--- src/rtl/shift_stage_pkg.sv ---
// shift_stage_pkg: operand widths and shift op encodings shared by the shift stage
package shift_stage_pkg;

    localparam int DATA_W = 16;
    localparam int CNT_W  = 4;
    localparam int OP_W   = 2;

    localparam logic [OP_W-1:0] OP_SRA = 2'b00;
    localparam logic [OP_W-1:0] OP_SRL = 2'b01;
    localparam logic [OP_W-1:0] OP_ROL = 2'b10;
    localparam logic [OP_W-1:0] OP_SLL = 2'b11;

endpackage

--- src/rtl/shift_stage_shifter.sv ---
// shift_stage_shifter: 16-bit combinational barrel shifter (SRA, SRL, ROL, SLL)
module shift_stage_shifter
    import shift_stage_pkg::*;
(
    input  logic [DATA_W-1:0] data_i,
    input  logic [CNT_W-1:0]  cnt_i,
    input  logic [OP_W-1:0]   op_i,
    output logic [DATA_W-1:0] res_o
);

    logic [DATA_W-1:0]   sra;
    logic [2*DATA_W-1:0] dbl;

    // Rotate is taken from the upper half of the doubled operand shifted left
    always_comb begin
        sra   = DATA_W'($signed(data_i) >>> cnt_i);
        dbl   = {data_i, data_i} << cnt_i;
        res_o = (op_i == OP_SRA) ? sra :
                (op_i == OP_SRL) ? data_i >> cnt_i :
                (op_i == OP_ROL) ? dbl[2*DATA_W-1:DATA_W] :
                                   data_i << cnt_i;
    end

endmodule

--- src/rtl/shift_stage.sv ---
// shift_stage: request FIFO feeding a barrel shifter with a registered, back-pressured output
module shift_stage
    import shift_stage_pkg::*;
#(
    parameter int TAG_W = 3,
    parameter int DEPTH = 2
) (
    input  logic                       clk,
    input  logic                       rst_n,
    input  logic                       flush,
    input  logic                       in_valid,
    output logic                       in_ready,
    input  logic [15:0]                in_data,
    input  logic [3:0]                 in_cnt,
    input  logic [1:0]                 in_op,
    input  logic [TAG_W-1:0]           in_tag,
    output logic                       out_valid,
    input  logic                       out_ready,
    output logic [15:0]                out_data,
    output logic [TAG_W-1:0]           out_tag,
    output logic                       out_zero,
    output logic [$clog2(DEPTH):0]     occupancy
);

    localparam int PTR_W = $clog2(DEPTH);
    localparam int OCC_W = PTR_W + 1;

    logic [DATA_W-1:0] data_q [DEPTH];
    logic [DATA_W-1:0] data_d [DEPTH];
    logic [CNT_W-1:0]  cnt_q  [DEPTH];
    logic [CNT_W-1:0]  cnt_d  [DEPTH];
    logic [OP_W-1:0]   op_q   [DEPTH];
    logic [OP_W-1:0]   op_d   [DEPTH];
    logic [TAG_W-1:0]  tag_q  [DEPTH];
    logic [TAG_W-1:0]  tag_d  [DEPTH];

    logic [PTR_W-1:0]  wr_ptr_q, wr_ptr_d, rd_ptr_q, rd_ptr_d;
    logic [OCC_W-1:0]  occ_q, occ_d;
    logic              out_valid_q, out_valid_d;
    logic [DATA_W-1:0] out_data_q, out_data_d;
    logic [TAG_W-1:0]  out_tag_q, out_tag_d;
    logic              out_zero_q, out_zero_d;

    logic              push, pop;
    logic [DATA_W-1:0] sh_res;

    // Acceptance depends only on occupancy so in_ready never combinationally follows out_ready
    assign in_ready  = occ_q < OCC_W'(DEPTH);
    assign push      = in_valid && in_ready && !flush;
    assign pop       = (occ_q != '0) && (!out_valid_q || out_ready) && !flush;
    assign out_valid = out_valid_q;
    assign out_data  = out_data_q;
    assign out_tag   = out_tag_q;
    assign out_zero  = out_zero_q;
    assign occupancy = occ_q;

    shift_stage_shifter shifter (
        .data_i (data_q[rd_ptr_q]),
        .cnt_i  (cnt_q[rd_ptr_q]),
        .op_i   (op_q[rd_ptr_q]),
        .res_o  (sh_res)
    );

    // Next state: FIFO write at tail, head result into the output register on pop, flush clears control
    always_comb begin
        data_d      = data_q;
        cnt_d       = cnt_q;
        op_d        = op_q;
        tag_d       = tag_q;
        if (push) begin
            data_d[wr_ptr_q] = in_data;
            cnt_d[wr_ptr_q]  = in_cnt;
            op_d[wr_ptr_q]   = in_op;
            tag_d[wr_ptr_q]  = in_tag;
        end
        wr_ptr_d    = flush ? '0 : push ? wr_ptr_q + PTR_W'(1) : wr_ptr_q;
        rd_ptr_d    = flush ? '0 : pop  ? rd_ptr_q + PTR_W'(1) : rd_ptr_q;
        occ_d       = flush ? '0 : occ_q + OCC_W'(push) - OCC_W'(pop);
        out_valid_d = flush ? 1'b0 : pop ? 1'b1 : out_ready ? 1'b0 : out_valid_q;
        out_data_d  = pop ? sh_res : out_data_q;
        out_tag_d   = pop ? tag_q[rd_ptr_q] : out_tag_q;
        out_zero_d  = pop ? (sh_res == '0) : out_zero_q;
    end

    // State registers with asynchronous active-low reset
    always_ff @(posedge clk or negedge rst_n) begin
        if (!rst_n) begin
            data_q      <= '{default: '0};
            cnt_q       <= '{default: '0};
            op_q        <= '{default: '0};
            tag_q       <= '{default: '0};
            wr_ptr_q    <= '0;
            rd_ptr_q    <= '0;
            occ_q       <= '0;
            out_valid_q <= 1'b0;
            out_data_q  <= '0;
            out_tag_q   <= '0;
            out_zero_q  <= 1'b0;
        end else begin
            data_q      <= data_d;
            cnt_q       <= cnt_d;
            op_q        <= op_d;
            tag_q       <= tag_d;
            wr_ptr_q    <= wr_ptr_d;
            rd_ptr_q    <= rd_ptr_d;
            occ_q       <= occ_d;
            out_valid_q <= out_valid_d;
            out_data_q  <= out_data_d;
            out_tag_q   <= out_tag_d;
            out_zero_q  <= out_zero_d;
        end
    end

endmodule

--- config.mk ---
export PLATFORM = asap7
export DESIGN_NAME = shift_stage
export DESIGN_NICKNAME = d
export VERILOG_FILES = /design/src/rtl/shift_stage_pkg.sv /design/src/rtl/shift_stage_shifter.sv /design/src/rtl/shift_stage.sv
export SDC_FILE = /design/constraint.sdc
export NUM_CORES = 1
export LEC_CHECK = 0
export ABC_AREA = 0
export BUFFER_PORTS_ARGS = -buffer_cell BUFx4_ASAP7_75t_R
export CAP_MARGIN = 20
export CORE_MARGIN = 0.5
export CORE_UTILIZATION = 30
export CORNER = TC
export CTS_CLUSTER_SIZE = 30
export DETAILED_ROUTE_END_ITERATION = 10
export PLACE_DENSITY_LB_ADDON = 0.12
export RECOVER_POWER = 25
export SLEW_MARGIN = 10
export SYNTH_ARGS = -nofsm -noshare
export SYNTH_HDL_FRONTEND = slang
export SYNTH_SLANG_ARGS = --single-unit
--- constraint.sdc ---
# times in ps, capacitances in fF
create_clock -name clk -period 960 [get_ports clk]
set_input_delay 192 -clock clk [delete_from_list [all_inputs] [get_ports clk]]
set_output_delay 192 -clock clk [all_outputs]
set_load 2 [all_outputs]
==> impl_metrics.env, run 1 <==
export IMPL_m2_length_um=934
export IMPL_crit_fanout=41
export IMPL_cts_sinks=75
export IMPL_m4_length_um=192
export IMPL_synth_comb_area_leader="compound AO/OA/AOI/OAI gates"
export IMPL_m3_usage_pct=16.4
export IMPL_synth_xor_area_share_pct=0.568
export IMPL_reg2reg_to="out_zero"
export IMPL_synth_simple_gate_area_share_pct=27.6
export IMPL_cp_end_kind="register"
export IMPL_crit_required_ps=1009
export IMPL_cp_cell_sequence="BUFx3 -> AND2x2 -> AO21x1 -> OA211x2 -> AO221x1 -> AO221x1 -> NOR2x1 -> OA21x2 -> AND5x1 -> AO32x2"
export IMPL_vias=6975
export IMPL_grt_pass1_vias=6151
export IMPL_synth_cell_types=41
export IMPL_cts_buffer_depth=2
export IMPL_core_area_sq_um=280
export IMPL_ys_seq_area_share_pct=33.6
export IMPL_die_height_um=17.8
export IMPL_antennaDiodeCount=0
export IMPL_syn_cell_area_sq_um=84.7
export IMPL_drc=0
export IMPL_drv_slew=76
export IMPL_fp_dieW_um=17.8
export IMPL_syn_avg_cell_area_sq_um=0.123
export IMPL_die_area_sq_um=317
export IMPL_clk_transition_reported_paths_ps=28
export IMPL_crit_slowest_cell="AO21x1"
export IMPL_grt_max_degree=76
export IMPL_p_leak_nw=64.7
export IMPL_r2r_start="rd_ptr_q"
export IMPL_syn2layout_area_growth_pct=12.3
export IMPL_reg2reg_slack_ps=397
export IMPL_ys_warn_count=1
export IMPL_finalSetupViolCount=0
export IMPL_wl_per_cell_um=2.47
export IMPL_holdCritPathClass="reg -> reg"
export IMPL_period_share_pct=58.7
export IMPL_worstMarginPinSlew_ps=409
export IMPL_cts_resized=0
export IMPL_crit_type="reg -> reg"
export IMPL_powerDensity_mw_per_mm2=6090
export IMPL_routed_wl_um=2250
export IMPL_use_m2_pct=21.2
export IMPL_crit_path_start_kind="register"
export IMPL_cts_buffers=9
export IMPL_globalplace_congestion=0.589
export IMPL_ctsHoldBuffers=0
export IMPL_reg2reg_depth=10
export IMPL_grt_use_m4_pct=2.01
export IMPL_synth_compound_area_share_pct=29.3
export IMPL_max_freq_mhz=1780
export IMPL_drive_gt1_share_pct=27.1
export IMPL_synthAdderAreaFrac_pct=0
export IMPL_cpPeakStageDelay_ps=103
export IMPL_grt_usage_pct=8.46
export IMPL_whs_path_depth=2
export IMPL_cts_setup_buffers=0
export IMPL_drv_cap=0
export IMPL_drt_first_pass_iters=4
export IMPL_start_util_pct=30.2
export IMPL_crit_top_cell="AO221x1"
export IMPL_finClkSkew_ps=4.56
export IMPL_grt_busiest_layer="M2"
export IMPL_grt_pass1_wl_um=3400
export IMPL_holdPathEnd="out_data[5]"
export IMPL_overflow=0
export IMPL_ios=54
export IMPL_hold_slack_ps=69.0
export IMPL_syn_inst=691
export IMPL_row_count=62
export IMPL_htree_levels=3
export IMPL_status="finished with violations"
export IMPL_portBuffers=53
export IMPL_drt_iter0_drc=223
export IMPL_nets=812
export IMPL_fin_crit_ps=563
export IMPL_dpl_hpwl_um=1660
export IMPL_hold_violations=0
export IMPL_clk_latency_ps=67
export IMPL_ys_ff_latch=75
export IMPL_arrival_ps=612
export IMPL_hold_start="out_data[5]"
export IMPL_violations="max-slew violations"
export IMPL_cts_root_buf="BUFx4"
export IMPL_tns_ps=0
export IMPL_drt_antenna_violating_nets=0
export IMPL_relSlewSlack_pct=-27.9
export IMPL_viasPerCell=7.66
export IMPL_m3_length_um=1080
export IMPL_peakVddDrop_uv=1180
export IMPL_tritoncts="built"
export IMPL_rsz0062_at_grt="no"
==> Yosys cell counts, drive strengths merged <==
cell type / count / area share, %
AOI211: 1 / 0.21
OA33: 1 / 0.17
AND4: 17 / 2.0
AND2: 45 / 4.7
INV: 75 / 3.9
AO221: 9 / 1.6
AO31: 1 / 0.28
OAI21: 5 / 0.69
NOR2: 51 / 5.3
DFFASRHQN: 75 / 34
TIEHI: 1 / 0.052
AOI21: 13 / 1.8
BUF: 53 / 5.1
AO211: 1 / 0.28
AND5: 2 / 0.28
NAND2: 26 / 2.7
OAI22: 1 / 0.17
OA221: 1 / 0.28
OR3: 47 / 4.9
AOI221: 1 / 0.24
OR2: 19 / 2.0
AO21: 79 / 8.2
AO32: 40 / 5.5
OR4: 23 / 2.8
AO22: 6 / 0.95
NAND3: 1 / 0.19
AND3: 25 / 2.6
AO33: 2 / 0.34
AOI22: 5 / 0.86
OA21: 39 / 4.7
XNOR2: 3 / 0.57
NOR3: 1 / 0.19
OA211: 21 / 2.9
OA22: 1 / 0.17
==> logic make-up after synthesis <==
group	after synthesis
AND/OR/NAND/NOR	257
AO/OA/AOI/OAI	227
buffers and inverters	128
flip-flops	75
XOR/XNOR	3
other	1
==> per-stage QoR <==
stage / utilization, % / area, sq um / setup WS, ps / total power [W] / std cells
floorplan: - / 87.9 / 524 / 0.000456 / 765
global placement: 33.1 / 92.9 / 415 / 0.000516 / 892
detailed placement: 33.3 / 93.3 / 407 / 0.000519 / 895
CTS: 33.9 / 95.1 / 404 / 0.000579 / 911
global route: 33.9 / 95.1 / 380 / 0.000601 / 911
finish: 33.9 / 95.1 / 397 / 0.000579 / 911
==> sequential cells by signal, indices dropped and copies added (netlist names) <==
| signal | cells |
|---|---|
| out_valid | 1 |
| data_q | 32 |
| out_tag | 3 |
| cnt_q | 8 |
| tag_q | 6 |
| occupancy | 2 |
| rd_ptr_q | 1 |
| out_data | 16 |
| out_zero | 1 |
| wr_ptr_q | 1 |
| op_q | 4 |
==> layout by cell type (no fill, tap or decap), types with 9 or more instances in the layout <==
master       Yosys  routed
TIEHIx1          1      75
OR2x2           19      19
OR3x1           47      47
AND4x1          17      17
OA211x2         21      21
NAND2x1         26      26
AOI21x1         13      13
AO221x1          9       9
BUFx4            0      61
AO32x1          39      39
AND2x2          44      44
INVx1           73      73
DFFASRHQNx1     75      75
OA21x2          39      39
OR4x1           23      23
AND3x1          25      25
AO21x1          79      79
NOR2x1          51      51
==> final cells by class <==
type,count,area [sq um]
Timing Repair Buffer,59,6.08
Tap cell,124,3.62
Inverter,75,3.31
Fill cell,1411,185
Clock inverter,6,0.816
Clock buffer,10,0.991
Multi-Input combinational cell,487,48.6
Sequential cell,75,28.4
Tie cell,75,3.28
==> report_power, final <==
group,internal [W],switching [W]
Sequential,0.000120,0.0000181
Combinational,0.000176,0.000204
Clock,0.0000217,0.0000385
==> per-layer routing <==
layer  part of all wire [%]  vias to the layer above
M6                        0                        0
M5                      1.7                        0
M4                      8.5                       50
M3                       48                      447
M1                        -                     2589
M2                       42                     3889
M7                        0                        -
==> worst max-delay path, delay by kind of cell (launching register included) <==
kind / cells / cell delay, ps
AOI/OAI and AO/OA: 6 / 319
and+or+nand+nor: 3 / 92
DFF: 1 / 68
buffers and inverters: 1 / 52
==> how the worst max path moves through the flow <==
stage | slack [ps] | cells after the start | to | from
after global placement | 415 | 10 | out_zero | rd_ptr_q
final | 397 | 10 | out_zero | rd_ptr_q
after floorplan | 524 | 9 | out_zero | out_ready
after CTS | 404 | 10 | out_zero | rd_ptr_q
after global routing | 380 | 10 | out_zero | rd_ptr_q
after detailed placement | 407 | 10 | out_zero | rd_ptr_q
No activity file was read; power rests on OpenSTA's default activity.
==> run 2: changes to the inputs <==
--- a/config.mk
+++ b/config.mk
@@ -5,7 +5,7 @@
 export SDC_FILE = /design/constraint.sdc
 export NUM_CORES = 1
 export LEC_CHECK = 0
-export ABC_AREA = 0
+export ABC_AREA = 1
 export BUFFER_PORTS_ARGS = -buffer_cell BUFx4_ASAP7_75t_R
 export CAP_MARGIN = 20
 export CORE_MARGIN = 0.5
==> constraint.sdc (replaced) <==
# times in ps, capacitances in fF
create_clock -name clk -period 515 [get_ports clk]
set_input_delay 103 -clock clk [delete_from_list [all_inputs] [get_ports clk]]
set_output_delay 103 -clock clk [all_outputs]
set_load 2 [all_outputs]
==> impl_metrics.env, run 2 <==
export IMPL_crit_fanout=34
export IMPL_drv_cap=0
export IMPL_ios=54
export IMPL_arrival_ps=506
export IMPL_viasPerCell=6.61
export IMPL_drt_first_pass_iters=3
export IMPL_ys_flop_type="DFFASRHQNx1"
export IMPL_final_util_pct=33.9
export IMPL_r2r_start="rd_ptr_q"
export IMPL_antennaDiodeCount=0
export IMPL_synth_cell_types=29
export IMPL_grt_usage_pct=8.33
export IMPL_drt_iter0_drc=89
export IMPL_clk_transition_reported_paths_ps=23
export IMPL_status="finished with violations"
export IMPL_internal_power_w=0.000527
export IMPL_grt_max_degree=76
export IMPL_switchingPower_w=0.000570
export IMPL_fin_area_sq_um=111
export IMPL_ctsHoldBuffers=0
export IMPL_dpl_instance_area_sq_um=110
export IMPL_die_height_um=19.1
export IMPL_swShare_pct=52.0
export IMPL_synthTopCellsByArea="DFFASRHQNx1 (29%), OAI21x1 (13%), NOR2x1 (12%)"
export IMPL_syn2layout_area_growth_pct=12.4
export IMPL_portBuffers=53
export IMPL_crit_type="reg -> reg"
export IMPL_worstMarginPinSlew_ps=383
export IMPL_cts_setup_buffers=0
export IMPL_nets=974
export IMPL_synth_comb_area_leader="compound AO/OA/AOI/OAI gates"
export IMPL_grt_busiest_layer="M2"
export IMPL_drc=0
export IMPL_core_area_sq_um=327
export IMPL_synth_async_reset_ratio_pct=100
export IMPL_fin_crit_ps=458
export IMPL_synth_compound_area_share_pct=32.6
export IMPL_violations="max-slew violations"
export IMPL_cts_resized=0
export IMPL_cts_root_buf="BUFx4"
export IMPL_synth_xor_area_share_pct=0
export IMPL_synth_top_area_share_pct=28.8
export IMPL_start_util_pct=30.2
export IMPL_holdCritPathClass="reg -> reg"
export IMPL_drt_antenna_violating_nets=0
export IMPL_largest_reg_flops=32
export IMPL_syn_inst=830
export IMPL_overflow=0
export IMPL_crit_path_start="rd_ptr_q"
export IMPL_use_m2_pct=20.7
export IMPL_layout_commonest_cell="NOR2x1"
export IMPL_tns_ps=0
export IMPL_wl_per_cell_um=2.23
export IMPL_dpl_hpwl_um=1910
export IMPL_tritoncts="built"
export IMPL_clk_latency_ps=65
export IMPL_power_share_combinational_pct=68.0
export IMPL_finalSetupViolCount=0
export IMPL_hold_violations=0
export IMPL_ys_ff_latch=75
export IMPL_cts_sinks=75
export IMPL_synth_commonest_cells="NOR2x1 (130), OAI21x1 (111), NAND2x1 (107)"
export IMPL_synthAdderAreaFrac_pct=0
export IMPL_top_register="data_q"
export IMPL_ys_seq_area_share_pct=28.8
export IMPL_max_freq_mhz=2180
export IMPL_rsz0062_at_grt="no"
export IMPL_pwr_share_seq_pct=22.6
export IMPL_globalplace_congestion=0.575
export IMPL_p_leak_nw=74.8
export IMPL_crit_path_start_kind="register"
export IMPL_powerDensity_mw_per_mm2=9890
export IMPL_pre_cts_ws_ps=58.3
export IMPL_finClkSkew_ps=4.77
export IMPL_cts_buffer_depth=2
export IMPL_placed_cells=1067
export IMPL_cp_end_kind="register"
export IMPL_fp_dieW_um=19.1
export IMPL_grt_pass1_vias=6704
export IMPL_drv_slew=76
export IMPL_yosysMostFrequentCell="NOR2x1"
export IMPL_syn_avg_cell_area_sq_um=0.119
export IMPL_row_count=67
export IMPL_relSlewSlack_pct=-19.6
export IMPL_m3_usage_pct=16.6
export IMPL_syn_cell_area_sq_um=98.7
export IMPL_synth_simple_gate_area_share_pct=30.0
export IMPL_routed_wl_um=2410
export IMPL_ys_warn_count=1
export IMPL_hold_start="out_data[11]"
export IMPL_final_cell_mix="NOR2x1 (130), OAI21x1 (111), NAND2x1 (107)"
export IMPL_vias=7145
export IMPL_peakVddDrop_uv=1630
export IMPL_final_cells=1081
export IMPL_whs_path_depth=1
export IMPL_die_area_sq_um=366
export IMPL_grt_pass1_wl_um=3760
export IMPL_htree_levels=3
export IMPL_p_clk_share_pct=9.4
export IMPL_cts_buffers=9
export IMPL_reg2reg_depth=17
export IMPL_crit_required_ps=563
export IMPL_period_share_pct=88.9
export IMPL_grt_use_m4_pct=1.83
export IMPL_yosys_area_top_type="DFFASRHQNx1"
export IMPL_drive_gt1_share_pct=15.4
export IMPL_layout_setup_ws_ps=57.0
[run 2: cell count changes in the layout (fill, tap and decap cells not counted), sizes merged, moves of 17 or more]
cell,before,now
BUF,69,87
NAND2,26,110
OAI21,5,111
OA21,39,17
OR3,47,2
AND4,17,0
AOI21,13,85
AO32,40,0
AND2,45,19
OR4,23,0
NOR2,51,133
[run 2: final timing paths]
kind / slack [ps] / to
min in group asynchronous: 94 / data_q[17]
max in group asynchronous: 329 / out_data[14]
hold reg to reg: 56 / out_data[11]
setup reg to reg: 57 / out_zero
setup / recovery: 57 / out_zero
hold / removal: 56 / out_data[11]
[run 2: logic make-up after synthesis]
| kind of cell | after synthesis |
|---|---|
| buffers and inverters | 139 |
| AO/OA/AOI/OAI | 297 |
| AND/OR/NAND/NOR | 318 |
| flip-flops | 75 |
| other | 1 |
[run 2: layout make-up]
| class | instances | area, sq um |
|---|---|---|
| Fill cell | 1728 | 216 |
| Multi-Input combinational cell | 615 | 61.8 |
| Sequential cell | 75 | 28.4 |
| Timing Repair Buffer | 75 | 7.83 |
| Inverter | 93 | 4.24 |
| Tap cell | 134 | 3.91 |
| Tie cell | 75 | 3.28 |
| Clock buffer | 12 | 1.27 |
| Clock inverter | 2 | 0.146 |
[run 2: critical path, stage by stage, from the launching register on]
cell and delay [ps]:
DFFASRHQNx1 84, INVx2 18, BUFx3 37, NAND2x1 21, NAND2x2 16, BUFx6f 36, NOR2x1 42, NAND2x1 26
INVx1 14, AOI21x1 18, INVx1 14, OAI21x1 15, NAND2x1 12, NOR2x1 15, OAI21x1 13, NOR3x1 15
NAND2x1 11, OAI21x1 12
[run 2: power by group through the flow]
| stage | Clock (W) | Sequential [W] | Combinational (W) |
|---|---|---|---|
| after global routing | 0.000113 | 0.000252 | 0.000787 |
| final | 0.000103 | 0.000248 | 0.000746 |
| after global placement | 0 | 0.000254 | 0.000752 |
| after floorplan | 0 | 0.000248 | 0.000626 |
| after CTS | 0.000107 | 0.000249 | 0.000750 |
| after detailed placement | 0 | 0.000253 | 0.000749 |
[run 2: through the flow]
stage | total power (W) | hold slack (ps)
after floorplan | 0.000873 | 54.8
after global placement | 0.00101 | 56.9
after detailed placement | 0.00100 | 57.0
after CTS | 0.00111 | 56.3
after global routing | 0.00115 | 55.6
final | 0.00110 | 56.0
[run 2: metal layers]
metal  part of all wire, %  wire length [um]  vias to the layer above
M7                       0                 0                        -
M6                       0                 0                        0
M5                     1.2                29                        0
M4                     4.0                97                       43
M3                      50              1200                      215
M2                      45              1080                     4026
M1                       -                 -                     2861
==> run 3: changes to the inputs <==
--- a/config.mk
+++ b/config.mk
@@ -6,16 +6,18 @@
 export NUM_CORES = 1
 export LEC_CHECK = 0
 export ABC_AREA = 1
-export BUFFER_PORTS_ARGS = -buffer_cell BUFx4_ASAP7_75t_R
 export CAP_MARGIN = 20
+export CELL_PAD_IN_SITES_DETAIL_PLACEMENT = 1
+export CELL_PAD_IN_SITES_GLOBAL_PLACEMENT = 2
 export CORE_MARGIN = 0.5
 export CORE_UTILIZATION = 30
 export CORNER = TC
 export CTS_CLUSTER_SIZE = 30
 export DETAILED_ROUTE_END_ITERATION = 10
+export DONT_BUFFER_PORTS = 1
 export PLACE_DENSITY_LB_ADDON = 0.12
 export RECOVER_POWER = 25
-export SLEW_MARGIN = 10
+export SLEW_MARGIN = 20
 export SYNTH_ARGS = -nofsm -noshare
 export SYNTH_HDL_FRONTEND = slang
 export SYNTH_SLANG_ARGS = --single-unit
==> impl_metrics.env, run 3 (synthesis results as in run 2) <==
export IMPL_reg2reg_depth=13
export IMPL_drt_iter0_drc=88
export IMPL_hold_violations=0
export IMPL_crit_family="simple AND/OR/NAND/NOR gates"
export IMPL_swShare_pct=53.3
export IMPL_crit_top_cell="NOR2x1"
export IMPL_power_total_w=0.00107
export IMPL_rsz0062_at_grt="no"
export IMPL_reg2reg_to="out_zero"
export IMPL_fp_dieW_um=19.1
export IMPL_cts_root_buf="BUFx4"
export IMPL_internal_power_w=0.000501
export IMPL_tritoncts="built"
export IMPL_arrival_ps=524
export IMPL_powerDensity_mw_per_mm2=10100
export IMPL_top_register="data_q"
export IMPL_drt_first_pass_iters=4
export IMPL_placed_cells=1014
export IMPL_largest_reg_flops=32
export IMPL_row_count=67
export IMPL_wl_per_cell_um=2.52
export IMPL_status="finished clean"
export IMPL_switchingPower_w=0.000571
export IMPL_path_depth=13
export IMPL_drive_gt1_share_pct=10.6
export IMPL_worstMarginPinSlew_ps=142
export IMPL_crit_required_ps=566
export IMPL_crit_path_start="rd_ptr_q"
export IMPL_die_height_um=19.1
export IMPL_htree_levels=3
export IMPL_crit_path_start_kind="register"
export IMPL_r2r_start="rd_ptr_q"
export IMPL_antennaDiodeCount=0
export IMPL_max_freq_mhz=2110
export IMPL_reg2reg_slack_ps=42
export IMPL_cts_resized=0
export IMPL_m4_length_um=120
export IMPL_critPathCapture="out_zero"
export IMPL_layout_setup_ws_ps=41.9
export IMPL_crit_fanout=24
export IMPL_ctsHoldBuffers=0
export IMPL_pwr_share_seq_pct=23.0
export IMPL_p_clk_share_pct=11.2
export IMPL_power_share_combinational_pct=65.7
export IMPL_peakVddDrop_uv=1710
export IMPL_routed_wl_um=2600
export IMPL_final_cell_mix="NOR2x1 (130), OAI21x1 (111), NAND2x1 (107)"
export IMPL_ios=54
export IMPL_viasPerCell=6.94
export IMPL_dpl_hpwl_um=2070
export IMPL_p_leak_nw=67.9
export IMPL_drv_cap=0
export IMPL_finalSetupViolCount=0
export IMPL_relSlewSlack_pct=55.5
export IMPL_clk_latency_ps=69
export IMPL_drt_antenna_violating_nets=0
export IMPL_grt_pass1_vias=6901
export IMPL_vias=7152
export IMPL_crit_buf_inv=1
export IMPL_grt_usage_pct=9.00
export IMPL_m3_length_um=1270
export IMPL_cts_buffers=9
export IMPL_m2_length_um=1150
export IMPL_cp_end_kind="register"
export IMPL_cpPeakStageDelay_ps=71
export IMPL_syn2layout_area_growth_pct=7.12
export IMPL_overflow=0
export IMPL_die_area_sq_um=366
export IMPL_cp_cell_sequence="BUFx6f -> AND2x2 -> NOR2x2 -> NOR2x1 -> OA21x2 -> AOI21x1 -> NOR2x1 -> AO21x1 -> AOI21x1 -> NAND2x1 -> NOR2x1 -> NAND2x1 -> OAI21x1"
export IMPL_start_util_pct=30.2
export IMPL_cts_sinks=75
export IMPL_layout_commonest_cell="NOR2x1"
export IMPL_fin_crit_ps=473
export IMPL_drc=0
export IMPL_period_share_pct=91.9
export IMPL_portBuffers=0
export IMPL_globalplace_congestion=0.570
export IMPL_cts_setup_buffers=0
export IMPL_grt_max_degree=76
export IMPL_crit_type="reg -> reg"
export IMPL_finClkSkew_ps=4.77
export IMPL_clk_transition_reported_paths_ps=24
export IMPL_cts_buffer_depth=2
export IMPL_grt_pass1_wl_um=4020
export IMPL_drv_slew=0
export IMPL_tns_ps=0
export IMPL_final_cells=1030
export IMPL_nets=921
export IMPL_pre_cts_ws_ps=46.3
export IMPL_holdCritPathClass="in -> async"
export IMPL_crit_slowest_cell="DFFASRHQNx1"
export IMPL_core_area_sq_um=327
## run 3: worst min path at each step
| stage | startpoint | endpoint | slack [ps] | cells past startpoint |
|---|---|---|---|---|
| 2_1_floorplan | out_data[1] | out_data[1] | 55 | 1 |
| 3_3_place_gp | out_data[13] | out_data[13] | 57 | 1 |
| 3_5_place_dp | out_data[13] | out_data[13] | 57 | 1 |
| 4_1_cts | rst_n | data_q[17] | 2 | 0 |
| 5_1_grt | rst_n | data_q[4] | 1 | 0 |
| 6_report | rst_n | data_q[4] | 8 | 0 |
## run 3: metal layers
layer | global-route usage (%) | part of all wire, %
M6 | 0 | 0
M7 | 0 | 0
M3 | 18.0 | 49
M5 | 1.87 | 2.4
M4 | 2.18 | 4.6
M2 | 21.8 | 44
## run 3: power groups by stage
stage / registers, W / clock network [W] / logic, W
final: 0.000247 / 0.000120 / 0.000705
after global routing: 0.000250 / 0.000130 / 0.000745
after CTS: 0.000248 / 0.000124 / 0.000711
after detailed placement: 0.000253 / 0 / 0.000710
after global placement: 0.000252 / 0 / 0.000707
after floorplan: 0.000248 / 0 / 0.000626
## run 3: per-stage QoR
| step | utilization [%] | hold slack [ps] | area [sq um] |
|---|---|---|---|
| after floorplan | - | 54.8 | 102 |
| after detailed placement | 31.8 | 57.3 | 104 |
| after global routing | 32.3 | 1.19 | 106 |
| after global placement | 31.8 | 56.5 | 104 |
| after CTS | 32.3 | 2.26 | 106 |
| final | 32.3 | 8.23 | 106 |
## run 3: area by class of cell
class | count | area, sq um
Clock buffer | 13 | 1.55
Clock inverter | 3 | 0.233
Fill cell | 1917 | 222
Inverter | 93 | 4.24
Multi-Input combinational cell | 615 | 61.8
Sequential cell | 75 | 28.4
Tap cell | 134 | 3.91
Tie cell | 75 | 3.28
Timing Repair Buffer | 22 | 2.27
